## config.mk

```make
export PLATFORM = ihp-sg13g2
export DESIGN_NAME = fp_minmax_cmp_pipe
export DESIGN_NICKNAME = d
export VERILOG_FILES = /design/src/rtl/fp_minmax_cmp_pipe.sv
export SDC_FILE = /design/constraint.sdc
export NUM_CORES = 1
export LEC_CHECK = 0
export BUFFER_PORTS_ARGS = -buffer_cell sg13g2_buf_4
export CORE_AREA = 20 20 199 202
export CTS_CLUSTER_DIAMETER = 200
export DETAILED_ROUTE_END_ITERATION = 6
export DIE_AREA = 0 0 219 222
export SETUP_SLACK_MARGIN = 0.2
export SYNTH_ARGS = -nofsm -noshare
export SYNTH_HDL_FRONTEND = slang
export SYNTH_SLANG_ARGS = --single-unit
export TNS_END_PERCENT = 100
```

## constraint.sdc

```tcl
create_clock -name CLK -period 2.4 [get_ports CLK]
set_input_delay 0.24 -clock CLK [delete_from_list [all_inputs] [get_ports CLK]]
set_output_delay 0.24 -clock CLK [all_outputs]
set_load 0.01 [all_outputs]
```

## src/rtl/fp_minmax_cmp_pipe.sv

```systemverilog
// ============================================================================
// fp_minmax_cmp_pipe
// ----------------------------------------------------------------------------
// Two-stage pipelined single-precision execution stage for FMIN.S, FMAX.S,
// FEQ.S, FLT.S and FLE.S (plus optional FCLASS.S), following the RISC-V
// NaN rules. The stage sits between operand read/issue and writeback, holds
// its result under backpressure and accumulates the sticky NV flag.
//
// Optional feature: define FP_FCLASS_EN to enable op 5 = FCLASS.S on in1.
// Without it, op 5 is handled like the reserved ops (result 0, NV 0).
//
// Ports:
//   CLK         in   clock, rising edge
//   RSTn        in   asynchronous active-low reset
//   flush       in   synchronous kill of every in-flight op
//   in_valid    in   op offered
//   in_ready    out  stage can accept an op (no path from in_valid)
//   in_op       in   3-bit opcode: 0 FMIN, 1 FMAX, 2 FEQ, 3 FLT, 4 FLE,
//                    5 FCLASS (optional), 6-7 reserved
//   in_rd       in   destination tag carried with the op
//   in1, in2    in   binary32 operands rs1 / rs2
//   out_valid   out  result available (held with out_* until out_ready)
//   out_ready   in   writeback accepts the result
//   out_rd      out  destination tag of the result
//   out_data    out  FP value, or zero-extended 0/1 / class mask
//   out_invalid out  NV exception for this result
//   flags_nv    out  sticky accumulated NV
//   flags_clr   in   clears flags_nv (a coincident setting transfer wins)
// ============================================================================
module fp_minmax_cmp_pipe #(
    parameter int RD_W = 5
) (
    input  logic            CLK,
    input  logic            RSTn,
    input  logic            flush,
    input  logic            in_valid,
    output logic            in_ready,
    input  logic [2:0]      in_op,
    input  logic [RD_W-1:0] in_rd,
    input  logic [31:0]     in1,
    input  logic [31:0]     in2,
    output logic            out_valid,
    input  logic            out_ready,
    output logic [RD_W-1:0] out_rd,
    output logic [31:0]     out_data,
    output logic            out_invalid,
    output logic            flags_nv,
    input  logic            flags_clr
);

    localparam logic [2:0]  OP_FMIN    = 3'd0;
    localparam logic [2:0]  OP_FMAX    = 3'd1;
    localparam logic [2:0]  OP_FEQ     = 3'd2;
    localparam logic [2:0]  OP_FLT     = 3'd3;
    localparam logic [2:0]  OP_FLE     = 3'd4;
`ifdef FP_FCLASS_EN
    localparam logic [2:0]  OP_FCLASS  = 3'd5;
`endif
    localparam logic [31:0] QNAN_CANON = 32'h7FC0_0000;

    // ------------------------------------------------------------------
    // Operand classification and ordering helpers
    // ------------------------------------------------------------------
    function automatic logic f_is_nan(input logic [31:0] x);
        return (x[30:23] == 8'hFF) && (x[22:0] != 23'd0);
    endfunction

    function automatic logic f_is_snan(input logic [31:0] x);
        return f_is_nan(x) && !x[22];
    endfunction

    function automatic logic f_is_zero(input logic [31:0] x);
        return x[30:0] == 31'd0;
    endfunction

    // Sign-magnitude total order with -0 < +0. Magnitudes compare as plain
    // unsigned integers because binary32 exponent sits above the fraction.
    function automatic logic f_lt_total(input logic [31:0] a, input logic [31:0] b);
        if (a[31] != b[31])
            return a[31];
        else if (a[31])
            return a[30:0] > b[30:0];
        else
            return a[30:0] < b[30:0];
    endfunction

`ifdef FP_FCLASS_EN
    function automatic logic [9:0] f_fclass(input logic [31:0] x);
        logic       s;
        logic [7:0] e;
        logic [22:0] f;
        logic [9:0] m;
        s = x[31];
        e = x[30:23];
        f = x[22:0];
        m = 10'd0;
        if (e == 8'hFF) begin
            if (f == 23'd0) begin
                if (s) m[0] = 1'b1;
                else   m[7] = 1'b1;
            end else if (f[22]) begin
                m[9] = 1'b1;
            end else begin
                m[8] = 1'b1;
            end
        end else if (e == 8'h00) begin
            if (f == 23'd0) begin
                if (s) m[3] = 1'b1;
                else   m[4] = 1'b1;
            end else begin
                if (s) m[2] = 1'b1;
                else   m[5] = 1'b1;
            end
        end else begin
            if (s) m[1] = 1'b1;
            else   m[6] = 1'b1;
        end
        return m;
    endfunction
`endif

    // Stage 1 registers (operands)
    logic            r_vld_p1;
    logic [2:0]      r_op_p1;
    logic [RD_W-1:0] r_rd_p1;
    logic [31:0]     r_a_p1;
    logic [31:0]     r_b_p1;

    // Stage 2 registers (result, drives the output port directly)
    logic            r_vld_p2;
    logic [RD_W-1:0] r_rd_p2;
    logic [31:0]     r_data_p2;
    logic            r_nv_p2;
    logic            r_flag_nv;

    logic            w_advance;
    logic            w_in_xfer;
    logic            w_out_xfer;
    logic            w_a_nan;
    logic            w_b_nan;
    logic            w_a_snan;
    logic            w_b_snan;
    logic            w_both_zero;
    logic            w_lt_ab;
    logic            w_eq_ab;
    logic            w_any_nan;
    logic [31:0]     w_res_data;
    logic            w_res_nv;

    // S2 can take a new result when empty or when its current one leaves.
    assign w_advance  = ~r_vld_p2 | out_ready;
    assign in_ready   = ~r_vld_p1 | w_advance;
    assign w_in_xfer  = in_valid & in_ready;
    assign w_out_xfer = r_vld_p2 & out_ready;

    assign out_valid   = r_vld_p2;
    assign out_rd      = r_rd_p2;
    assign out_data    = r_data_p2;
    assign out_invalid = r_nv_p2;
    assign flags_nv    = r_flag_nv;

    // ------------------------------------------------------------------
    // Stage 0 -> 1: operand capture
    // ------------------------------------------------------------------
    always_ff @(posedge CLK) begin
        if (w_in_xfer && !flush) begin
            r_op_p1 <= in_op;
            r_rd_p1 <= in_rd;
            r_a_p1  <= in1;
            r_b_p1  <= in2;
        end
    end

    // ------------------------------------------------------------------
    // Stage 1 -> 2: min/max/compare evaluation
    // ------------------------------------------------------------------
    assign w_a_nan     = f_is_nan(r_a_p1);
    assign w_b_nan     = f_is_nan(r_b_p1);
    assign w_a_snan    = f_is_snan(r_a_p1);
    assign w_b_snan    = f_is_snan(r_b_p1);
    assign w_any_nan   = w_a_nan | w_b_nan;
    assign w_both_zero = f_is_zero(r_a_p1) & f_is_zero(r_b_p1);
    assign w_lt_ab     = f_lt_total(r_a_p1, r_b_p1);
    assign w_eq_ab     = (r_a_p1 == r_b_p1) | w_both_zero;

    always_comb begin
        w_res_data = 32'd0;
        w_res_nv   = 1'b0;
        case (r_op_p1)
            OP_FMIN, OP_FMAX: begin
                if (w_a_nan && w_b_nan)
                    w_res_data = QNAN_CANON;
                else if (w_a_nan)
                    w_res_data = r_b_p1;
                else if (w_b_nan)
                    w_res_data = r_a_p1;
                else if (r_op_p1 == OP_FMIN)
                    w_res_data = w_lt_ab ? r_a_p1 : r_b_p1;
                else
                    w_res_data = w_lt_ab ? r_b_p1 : r_a_p1;
                w_res_nv = w_a_snan | w_b_snan;
            end
            OP_FEQ: begin
                w_res_data = {31'd0, ~w_any_nan & w_eq_ab};
                w_res_nv   = w_a_snan | w_b_snan;
            end
            // For compares the total order's -0 < +0 must not count.
            OP_FLT: begin
                w_res_data = {31'd0, ~w_any_nan & w_lt_ab & ~w_both_zero};
                w_res_nv   = w_any_nan;
            end
            OP_FLE: begin
                w_res_data = {31'd0, ~w_any_nan & ((w_lt_ab & ~w_both_zero) | w_eq_ab)};
                w_res_nv   = w_any_nan;
            end
`ifdef FP_FCLASS_EN
            OP_FCLASS: begin
                w_res_data = {22'd0, f_fclass(r_a_p1)};
                w_res_nv   = 1'b0;
            end
`endif
            default: begin
                w_res_data = 32'd0;
                w_res_nv   = 1'b0;
            end
        endcase
    end

    // ------------------------------------------------------------------
    // Control, result register and sticky flag
    // ------------------------------------------------------------------
    always_ff @(posedge CLK or negedge RSTn) begin
        if (!RSTn) begin
            r_vld_p1  <= 1'b0;
            r_vld_p2  <= 1'b0;
            r_rd_p2   <= '0;
            r_data_p2 <= 32'd0;
            r_nv_p2   <= 1'b0;
            r_flag_nv <= 1'b0;
        end else begin
            if (flush) begin
                r_vld_p1 <= 1'b0;
                r_vld_p2 <= 1'b0;
            end else begin
                if (w_advance)
                    r_vld_p2 <= r_vld_p1;
                if (in_ready)
                    r_vld_p1 <= in_valid;
            end

            // Result payload only moves with a real op so out_* stay put
            // while the result waits for out_ready.
            if (!flush && w_advance && r_vld_p1) begin
                r_rd_p2   <= r_rd_p1;
                r_data_p2 <= w_res_data;
                r_nv_p2   <= w_res_nv;
            end

            // Set has priority over clear.
            if (w_out_xfer && r_nv_p2)
                r_flag_nv <= 1'b1;
            else if (flags_clr)
                r_flag_nv <= 1'b0;
        end
    end

endmodule

```

# ---- Word-level counts from Yosys, hierarchy flattened
# Cells that the tools add are included.
dict set report op_classes {
  reduce_logical 23
  n_lt_le_gt_ge 2
  muxes 16
  n_eq_ne 8
  bitwise 18
}
# cell n
set op_table {}
lappend op_table {{2-to-1 mux 32 bit} 6}
lappend op_table {{case mux 32 bit (4 select lines)} 1}
lappend op_table {{logical NOT 31 bit} 2}
lappend op_table {{nonzero test 23 bit} 2}
lappend op_table {{equality test 32 bit} 1}
lappend op_table {{greater-than comparator 31 bit} 1}
lappend op_table {{< comparator 31 bit} 1}
lappend op_table {{equality test 8 bit, second input constant} 2}
lappend op_table {{logical AND 1 bit} 9}
lappend op_table {{AND 1 bit} 8}
lappend op_table {{2-to-1 mux 1 bit} 8}
lappend op_table {{equality test 3 x 2 -> 1 bit, second input constant} 2}
lappend op_table {{OR 1 bit} 6}
lappend op_table {{nonzero test 2 bit} 3}
lappend op_table {{NOT 1 bit} 4}
lappend op_table {{OR reduction 2 bit} 2}
lappend op_table {{equality test 3 x 1 -> 1 bit, second input constant} 1}
lappend op_table {{equality test 3 bit, second input constant} 1}
lappend op_table {{logical NOT 1 bit} 3}
lappend op_table {{logical NOT 3 bit} 1}
lappend op_table {{OR reduction 3 bit} 1}
lappend op_table {{case mux 1 bit (2 select lines)} 1}
lappend op_table {{!= test 1 bit} 1}
dict set report word_totals {
  ff_bits 113
  output_inout_bits 41
}

# ---- Longest topological paths before layout
# Gate-level depths: netlist of the first run.
dict set report logic_depth {
  ltp_word 9
  depth_mapped 13
  ltp_nobuf 10
}

# ---- Worst setup path before layout of the first run
# No wires, ideal clock.
dict set report synth_path {
  kind {register to register}
  startpoint {register r_b_p1[25]}
  endpoint {register r_data_p2[21] (netlist: out_data[21])}
  stages_incl_launch_ff 14
  n_path_buf 3
  period_less_slack_ns 1.963
  required_ns 2.281
  setup_slack_ns 0.437
  t_arrival_ns 1.844
  path_cell_list {dfrbpq_1 buf_16 or2_1 a221oi_1 and4_1 buf_8 nand3_1 a21oi_2 nor3_2 mux2_1 nor4_2 buf_8 mux2_1 a21o_1}
}
dict set report synth_via {
  elab_chain_cells 9
  word_cells_on_any_way 14
  cone_classes {2 x order compare; 1 x eq/ne; 9 x mux; 2 x reduce/logical}
}
# element line
set synth_lines {}
lappend synth_lines {{from (decl)} 127} ;# logic [31:0] r_b_p1;
lappend synth_lines {{from (signal assigned)} 170} ;# r_b_p1 <= in2;
lappend synth_lines {{< comparator 31 bit / greater-than comparator 31 bit (equally long branches)} {84, 82}}
lappend synth_lines {{2-to-1 mux 1 bit} 81} ;# else if (a[31])
lappend synth_lines {{2-to-1 mux 1 bit} 79} ;# if (a[31] != b[31])
lappend synth_lines {{2-to-1 mux 32 bit, on equally long branches} {200, 198}}
lappend synth_lines {{2-to-1 mux 32 bit} 197} ;# else if (r_op_p1 == OP_FMIN)
lappend synth_lines {{2-to-1 mux 32 bit} 195} ;# else if (w_b_nan)
lappend synth_lines {{2-to-1 mux 32 bit} 193} ;# else if (w_a_nan)
lappend synth_lines {{2-to-1 mux 32 bit (*)} 191} ;# if (w_a_nan && w_b_nan)
lappend synth_lines {{case mux 32 bit (4 select lines) (*)} 189} ;# case (r_op_p1)
lappend synth_lines {{to (signal assigned)} 255} ;# r_data_p2 <= w_res_data;
lappend synth_lines {{to (decl)} 132} ;# logic [31:0] r_data_p2;
# Every way passes the cells marked *; elsewhere a longest branch is shown, timed or not.
# A chain may end at the register's enable or synchronous reset.

# ---- Worst setup path in the final report of the first run
dict set report layout_path {
  startpoint {register r_b_p1[26]}
  endpoint {register r_data_p2[2] (netlist: out_data[2])}
}
# Same word-level chain as after synthesis.

==> results of run 1 <==
where the power goes:
group / total (mW) / internal (mW) / switching [mW]
sequential: 3.19 / 2.95 / 0.242
combinational: 1.12 / 0.687 / 0.432
clock: 2.77 / 1.99 / 0.775
Yosys cell counts:
| cell | n | share of area [%] |
|---|---|---|
| a21o_1 | 32 | 3.7 |
| a21oi_1 | 14 | 1.1 |
| a21oi_2 | 2 | 0.26 |
| a221oi_1 | 7 | 0.92 |
| a22oi_1 | 5 | 0.49 |
| and2_1 | 34 | 2.8 |
| and3_1 | 2 | 0.23 |
| and4_1 | 6 | 0.79 |
| buf_1 | 16 | 1.0 |
| buf_16 | 1 | 0.41 |
| buf_2 | 6 | 0.49 |
| buf_4 | 5 | 0.65 |
| buf_8 | 12 | 2.6 |
| dfrbpq_1 | 113 | 50 |
| dlygate4sd2_1 | 2 | 0.26 |
| inv_1 | 25 | 1.2 |
| mux2_1 | 107 | 18 |
| mux2_2 | 1 | 0.18 |
| nand2_1 | 16 | 1.0 |
| nand2b_1 | 33 | 2.7 |
| nand3_1 | 13 | 1.1 |
| nand3b_1 | 4 | 0.46 |
| nand4_1 | 13 | 1.3 |
| nor2_1 | 14 | 0.92 |
| nor2b_1 | 7 | 0.57 |
| nor3_1 | 14 | 1.1 |
| nor3_2 | 3 | 0.44 |
| nor4_1 | 15 | 1.5 |
| nor4_2 | 2 | 0.39 |
| o21ai_1 | 16 | 1.3 |
| or2_1 | 3 | 0.25 |
| or4_1 | 1 | 0.13 |
| tiehi | 1 | 0.065 |
| xnor2_1 | 4 | 0.52 |
| xor2_1 | 13 | 1.7 |
final timing paths:
path / end / cells past startpoint / from
worst min-delay path: r_rd_p1[2]$_DFFE_PP_ / 2 / in_rd[2]
worst min register to register: flags_nv$_DFFE_PN0P_ / 2 / flags_nv$_DFFE_PN0P_
worst max register to register: out_data[2]$_DFFE_PN0P_ / 13 / r_b_p1[26]$_DFFE_PP_
max in group asynchronous: out_data[12]$_DFFE_PN0P_ / 3 / RSTn
min in group asynchronous: out_data[18]$_DFFE_PN0P_ / 1 / RSTn
worst max-delay path: out_data[2]$_DFFE_PN0P_ / 13 / r_b_p1[26]$_DFFE_PP_
state kept, by name, indices dropped and copies added (netlist names):
name / cells
r_a_p1: 32
flags_nv: 1
out_invalid: 1
r_op_p1: 3
r_b_p1: 32
r_rd_p1: 5
out_rd: 5
out_valid: 1
r_vld_p1: 1
out_data: 32
per-layer routing:
layer	vias to the layer above	wire, um	global-route usage (%)
Metal5	-	0	0
Metal4	0	395	0
Metal3	90	11400	11.5
Metal2	2155	12600	16.2
Metal1	2505	-	-
per-stage QoR:
stage               hold WS [ps]  util (%)  instances  instance area, um2  worst slack, ps
floorplan                    287         -        633               11600              437
global placement             289      41.0        748               13000              311
detailed placement           290      41.0        748               13000              217
CTS                         5.39      46.2        814               14600              211
global route                8.64      46.5        823               14800              199
finish                      61.4      46.5        823               14800              276
layout make-up:
type / count / area share [%]
flip-flops and latches: 113 / 37.6
inverters: 25 / 0.922
repair buffers: 168 / 14.5
tie cells: 72 / 3.54
multi-input cells: 381 / 32.7
clock buffers: 49 / 10.2
clock inverters: 15 / 0.553
repair_timing:
item,CTS,global route
endpoints found under the setup margin,1,25
hold endpoints to repair,3,2
pin swaps,0,3
setup buffers,0,7
hold buffers,2,2
gates resized for setup,1,12
cell families after synthesis:
logic type	Yosys count	share of synthesized area, %
compound gates	76	7.79
xor+xnor	17	2.23
buf+inv	67	6.64
flops	113	49.9
mux	108	17.7
other cells	1	0.0655
simple gates	180	15.7
worst max-delay path: stages (launching register included):
cell,delay (ps)
dfrbpq_1,260
xor2_1,140
a221oi_1,70
a221oi_1,200
nand2b_1,140
a21oi_2,80
nor3_2,130
mux2_1,200
nor4_2,200
buf_4,150
buf_2,100
buf_1,80
mux2_1,160
a21o_1,120
==> metrics.txt, run 1 <==
status finished, violations left; failing checks fanout limit; DRT Pass-1 Iters 4; final wirelength between 20 and 25 mm; worst-path maximum fanout 7; CTS buffer count 49; Well Taps 0; Vias/cell 5.77; Final period util 88.5%; max-fanout violation count 1; Hold Crit Class in -> reg; worst path required time roughly 2700 ps; RSZ-0062 raised after global routing false; Yosys reg bits between 100 and 150; Iteration-0 DRC Markers between 200 and 250; most common cell after layout, fill and taps aside buf_4; initial core utilization 35.0%; GR Overflow Total 0; Fillers 1,874; P_leak 1170 nW; clk root buf buf_8; PwrDens 479 nW/um2; Max Cap Viol 0; Critical Path AT 2370 ps; Core ar. 31,700 um2; vias in the first global route 5,113; Die X-Extent 219 um; multi-input logic area 4830 um2; I/O Buffers 118; crit end category flip-flop; WL/cell 29.7 um; Syn Std Cell Area 11,100 um2; IO Count 119; DRC Markers 0; count of final max-slew check failures 0; Max clock buf depth 3; Fin Setup TNS 0 ps; Die Y 222 um; register area around 5500 um2; Reg2Reg Setup Slack 280 ps; ANT nets after route 0; die area 48,600 um2; Clock Sinks roughly 110; H-tree levels 5; initial antenna violation count 0; first-pass GRT wire length 36.7 mm; Fin Clk Skew ~15 ps; Period minus WS final roughly 2100 ps; largest net degree at the start of global routing 17; Mapped Cells 562; path type of the worst setup path reg -> reg; gr usage total 6.79%; relative slew slack 83.9%; startpoint types flip-flop; Seq/Total Area, Yosys around 50%; Worst-Margin Slew 404 ps; DPL Wire Length 19.0 mm; Max Clk Rate roughly 470 MHz; share of cells above drive strength 1 between 20% and 30%; row cnt 47; layout net count 888; diodes inserted 0; syn avg cell area 19.7 um2; Worst-Skew Late Latency between 300 and 400 ps; Via Count between 4k and 5k; clock tree from TritonCTS done; commonest non-fill, non-tap cells in the layout buf_4 (121), mux2_1 (107), dfrbpq_1 (106); Final Wtd Congestion 0.527; total power between 7 and 8 mW; setup violators final 0; Worst-path clk slew 20 ps; Netlist cell types 35; Peak VDD IR around 6.6 mV; yosys warns 1; area delta synth->final 33.2%; Final Hold Vio Count 0
Note: power is estimated with default switching activity, not from simulation.
==> run 2: changes to the inputs <==
Settings changed: RECOVER_POWER from default to 25.
==> metrics.txt, run 2 (synthesis results as in run 1) <==
most common cell after layout, fill and taps aside buf_4; clock tree from TritonCTS done; Max Clk Rate 470 MHz (-0.21%); Final period util 88.7% (+0.19 points); initial antenna violation count 0 (unchanged); row cnt 47 (unchanged); Max clock buf depth 3 (unchanged); relative slew slack 83.9% (about the same); WL/cell 29.6 um (-0.11%); initial core utilization 35.0% (unchanged); Fin Clk Skew 12.8 ps (-1.95 ps); Pint 5.62 mW (-0.13%); startpoint types flip-flop; RSZ-0062 raised after global routing false; DRT Pass-1 Iters 4 (unchanged); GR Overflow Total 0 (unchanged); die area 48,600 um2 (unchanged); final wirelength 24.4 mm (-0.11%); Die X-Extent 219 um (unchanged); IO Count 119 (unchanged); worst hold start in_rd[2]; commonest non-fill, non-tap cells in the layout buf_4 (115), mux2_1 (107), dfrbpq_1 (106); combinational share of power 15.7% (about the same); Clock Sinks 113 (unchanged); CP Launch Point r_b_p1[26]$_DFFE_PP_; final hold slack 63.2 ps (+1.87 ps); clock power share 39.1% (about the same); CTS buffer count 49 (unchanged); Final Wtd Congestion 0.527 (unchanged); setup violators final 0 (unchanged); Core ar. 31,700 um2 (unchanged); I/O Buffers 118 (unchanged); P_leak 1170 nW (about the same); net switching power 1.45 mW (-0.25%); failing checks fanout limit; worst-path maximum fanout 7 (unchanged); diodes inserted 0 (unchanged); Die Y 222 um (unchanged); crit end category flip-flop; gr usage total 6.79% (unchanged); switching part of the total 20.5% (about the same); worst path required time 2650 ps (about the same); Critical Path AT 2380 ps (about the same); Via Count 4,724 (-0.55%); DRC Markers 0 (unchanged); Peak VDD IR 6.58 mV (-0.55%); count of final max-slew check failures 0 (unchanged); Worst-path clk slew 20 ps (about the same); reg2reg start r_b_p1[26]$_DFFE_PP_; share of cells above drive strength 1 22.6% (-0.73 points); Worst-Margin Slew 404 ps (-0.123 ps); path type of the worst setup path reg -> reg; PwrDens 479 nW/um2 (about the same); Hold Crit Class in -> reg; Final Hold Vio Count 0 (unchanged); Vias/cell 5.74 (-0.55%); Iteration-0 DRC Markers 223 (-0.89%); max-fanout violation count 1 (unchanged); Well Taps 0 (unchanged); layout net count 888 (unchanged); Seq pwr share 45.1% (about the same); Fin Setup TNS 0 ps (unchanged); vias in the first global route 5,113 (unchanged); Period minus WS final 2130 ps (+4.53 ps); Max Cap Viol 0 (unchanged); area delta synth->final 32.9%; largest net degree at the start of global routing 17 (unchanged); status finished, violations left; first-pass GRT wire length 36.7 mm (unchanged); clk root buf buf_8; H-tree levels 5 (unchanged); ANT nets after route 0 (unchanged); DPL Wire Length 19.0 mm (unchanged); Worst-Skew Late Latency 370 ps (about the same)
-- run 2: cell types whose count changed in the layout (fill, tap and decap cells not counted) --
cell / change
dlygate4sd2_1: +2
buf_1: +4
buf_4: -6
-- run 2: through the flow --
stage | utilization [%] | std cells | setup slack [ps] | instance area (um2) | power [mW]
floorplan | - | 633 | 437 | 11600 | 3.92
CTS | 46.2 | 814 | 211 | 14600 | 7.08
detailed placement | 41.0 | 748 | 217 | 13000 | 4.28
global placement | 41.0 | 748 | 311 | 13000 | 4.28
global route | 46.5 | 823 | 199 | 14700 | 7.34
finish | 46.5 | 823 | 272 | 14700 | 7.06
-- run 2: path summary, 6_finish.rpt --
check | slack (ps) | endpoint | cells past startpoint
setup / recovery | 270 | out_data[2]$_DFFE_PN0P_ | 13
hold / removal | 60 | r_rd_p1[2]$_DFFE_PP_ | 2
setup reg to reg | 270 | out_data[2]$_DFFE_PN0P_ | 13
hold reg to reg | 290 | flags_nv$_DFFE_PN0P_ | 2
max in group asynchronous | 1600 | out_data[12]$_DFFE_PN0P_ | 3
min in group asynchronous | 200 | out_data[18]$_DFFE_PN0P_ | 1
-- run 2: repair_timing --
action | 4_1_cts | 5_1_grt
gates resized for setup | 1 | 12
pin swaps | 0 | 3
endpoints found under the hold margin | 3 | 2
setup buffers | 0 | 7
cloned | 0 | 0
hold buffers | 2 | 2
endpoints found under the setup margin | 1 | 25
-- run 2: layout make-up --
class                      count  area [um2]
fill                        1878       17000
sequential                   113        5550
tie                           72         523
clock buffer                  49        1500
inverter                      25         136
timing repair buffer         168        2110
clock inverter                15        81.6
multi-input combinational    381        4830
-- run 2: worst max-delay path, stage by stage (launching register included) --
cell and delay (ps):
dfrbpq_1 260, xor2_1 140, a221oi_1 70, a221oi_1 200, nand2b_1 140, a21oi_2 80
nor3_2 130, mux2_1 200, nor4_2 200, buf_4 150, buf_2 100, buf_1 80
mux2_1 160, a21o_1 120
-- run 2: layer usage --
layer / GRT usage, % / wire (um) / vias up
Metal1: - / - / 2504
Metal2: 16.2 / 12600 / 2139
Metal3: 11.5 / 11400 / 79
Metal4: 0 / 396 / 2
Metal5: 0 / 12 / -
-- run 2: power by group through the flow --
stage                     Sequential [mW]  Clock (mW)  Combinational, mW
after floorplan                      3.10           0              0.822
after global placement               3.20           0               1.08
after detailed placement             3.20           0               1.08
after CTS                            3.19        2.79               1.09
after global routing                 3.23        2.90               1.21
final                                3.19        2.76               1.11
==> run 3: changes to the inputs <==
Settings changed: BUFFER_PORTS_ARGS -buffer_cell sg13g2_buf_4 to default, DONT_BUFFER_PORTS from default to 1, HOLD_SLACK_MARGIN from default to 0.08.
==> metrics.txt, run 3 (synthesis results as in run 1) <==
Worst-path clk slew 20 ps (about the same); Iteration-0 DRC Markers 332 (+49%); worst path required time 2650 ps (about the same); Die Y 222 um (unchanged); Vias/cell 6.24 (+8.7%); CP max stage cell dfrbpq_1; setup violators final 0 (unchanged); share of cells above drive strength 1 9.62% (-13 points); initial core utilization 35.0% (unchanged); gr usage total 6.87% (+0.080 points); cell mode on critical path mux2_1; status finished, violations left; crit end category flip-flop; Period minus WS final 2100 ps (-30.3 ps); most common cell after layout, fill and taps aside mux2_1; Fin Setup TNS 0 ps (unchanged); Setup WS post-layout 302 ps (+30.3 ps); final hold slack 149 ps (+85.6 ps); Max Cap Viol 0 (unchanged); GR Overflow Total 0 (unchanged); crit-path cells nor2_1 -> and3_1 -> nor4_1 -> o21ai_1 -> a21oi_2 -> nor3_2 -> mux2_1 -> nor4_2 -> buf_8 -> buf_4 -> mux2_1 -> a21o_1; H-tree levels 5 (unchanged); Critical Path AT 2350 ps (-30 ps); diodes inserted 0 (unchanged); startpoint types flip-flop; relative slew slack 81.6% (-2.3 points); WL/cell 33.1 um (+12%); commonest non-fill, non-tap cells in the layout mux2_1 (107), dfrbpq_1 (104), dlygate4sd3_1 (77); Via Count 4,800 (+1.6%); worst-path maximum fanout 8 (+1); ANT nets after route 0 (unchanged); Final Hold Vio Count 0 (unchanged); Max Clk Rate 477 MHz (+1.4%); Max clock buf depth 3 (unchanged); PwrDens 491 nW/um2 (+2.4%); count of final max-slew check failures 0 (unchanged); Cell Count, Final, Fillers Out 769 (-6.6%); Fin Clk Skew 7.75 ps (-5.02 ps); DRT Pass-1 Iters 5 (+1); failing checks fanout limit; Final period util 87.4% (-1.3 points); initial antenna violation count 0 (unchanged); IO Count 119 (unchanged); die area 48,600 um2 (unchanged); Worst-Skew Late Latency 370 ps (about the same); Peak VDD IR 5.27 mV (-20%); Worst-Margin Slew 461 ps (+56.7 ps); vias in the first global route 4,922 (-3.7%); pre-CTS setup slack 228 ps (+10.4 ps); final wirelength 25.5 mm (+4.4%); clock tree from TritonCTS done; Hold Crit Class in -> reg; Fillers 1,835 (-2.3%); path type of the worst setup path reg -> reg; dpl cells 618 (-17%); clk root buf buf_8; row cnt 47 (unchanged); P_leak 1210 nW (+3.5%); CTS buffer count 49 (unchanged); multi-input logic area 4820 um2 (-0.34%); Well Taps 0 (unchanged); Final Wtd Congestion 0.534 (+1.3%); Core ar. 31,700 um2 (unchanged); RSZ-0062 raised after global routing true; max-fanout violation count 1 (unchanged); layout net count 834 (-6.1%); first-pass GRT wire length 37.2 mm (+1.4%); DPL Wire Length 18.9 mm (-0.91%); DRC Markers 0 (unchanged); I/O Buffers 0 (-100%); register area 5550 um2 (about the same); CP max stage delay 230 ps (-30 ps); largest net degree at the start of global routing 42 (+25); Die X-Extent 219 um (unchanged); area delta synth->final 27.9%; Clock Sinks 113 (unchanged)
-- run 3: cell count changes in the layout (fill, tap and decap cells not counted), moves of 2 or more --
| cell | previous run | this run |
|---|---|---|
| dlygate4sd3_1 | 4 | 77 |
| dlygate4sd2_1 | 2 | 0 |
| buf_1 | 44 | 31 |
| buf_4 | 115 | 2 |
| dfrbpq_2 | 7 | 9 |
| dfrbpq_1 | 106 | 104 |
-- run 3: repair_timing --
action | CTS | global route
setup buffers | 0 | 3
hold buffers | 77 | 0
resized for setup | 0 | 16
hold endpoints to repair | 116 | 0
endpoints found under the setup margin | 0 | 27
-- run 3: report_power, final --
| group | switching [mW] | internal, mW |
|---|---|---|
| Clock | 0.784 | 1.99 |
| Sequential | 0.307 | 2.95 |
| Combinational | 0.356 | 0.568 |
| Total | 1.45 | 5.51 |
-- run 3: critical path, delay by kind of cell, from the launching register on --
family | cells | cell delay [ps]
AO/OA/AOI/OAI | 3 | 370
flip-flops | 1 | 230
buffers and inverters | 2 | 270
AND/OR/NAND/NOR | 5 | 750
multiplexers | 2 | 370
-- run 3: worst paths after layout --
check / from / endpoint / slack [ps] / cells past startpoint
hold reg to reg: r_rd_p1[2]$_DFFE_PP_ / out_rd[2]$_DFFE_PN0P_ / 320 / 1
hold / removal: flush / out_data[24]$_DFFE_PN0P_ / 150 / 3
max in group asynchronous: RSTn / out_data[10]$_DFFE_PN0P_ / 1400 / 3
setup reg to reg: r_a_p1[0]$_DFFE_PP_ / out_data[12]$_DFFE_PN0P_ / 300 / 12
min in group asynchronous: RSTn / out_rd[2]$_DFFE_PN0P_ / 620 / 2
setup / recovery: r_a_p1[0]$_DFFE_PP_ / out_data[12]$_DFFE_PN0P_ / 300 / 12
-- run 3: metal layers --
layer	track usage (%)	routed length (um)	vias up
Metal5	0	37	-
Metal1	-	-	2402
Metal2	17.3	13200	2216
Metal3	10.8	11200	180
Metal4	0.184	1080	2
-- run 3: metrics by stage --
step | cell area [um2] | total power, mW | util, %
2_1_floorplan | 11600 | 3.92 | -
5_1_grt | 14200 | 7.21 | 44.7
4_1_cts | 14100 | 6.94 | 44.3
6_report | 14200 | 6.96 | 44.7
3_3_place_gp | 11200 | 4.02 | 35.3
3_5_place_dp | 11200 | 4.06 | 35.3
-- run 3: area by class of cell --
class / count / area share, %
tie: 72 / 3.69
inverter: 25 / 0.960
sequential: 113 / 39.2
clock buffer: 49 / 10.6
timing repair buffer: 114 / 11.0
clock inverter: 15 / 0.576
multi-input combinational: 381 / 34.0
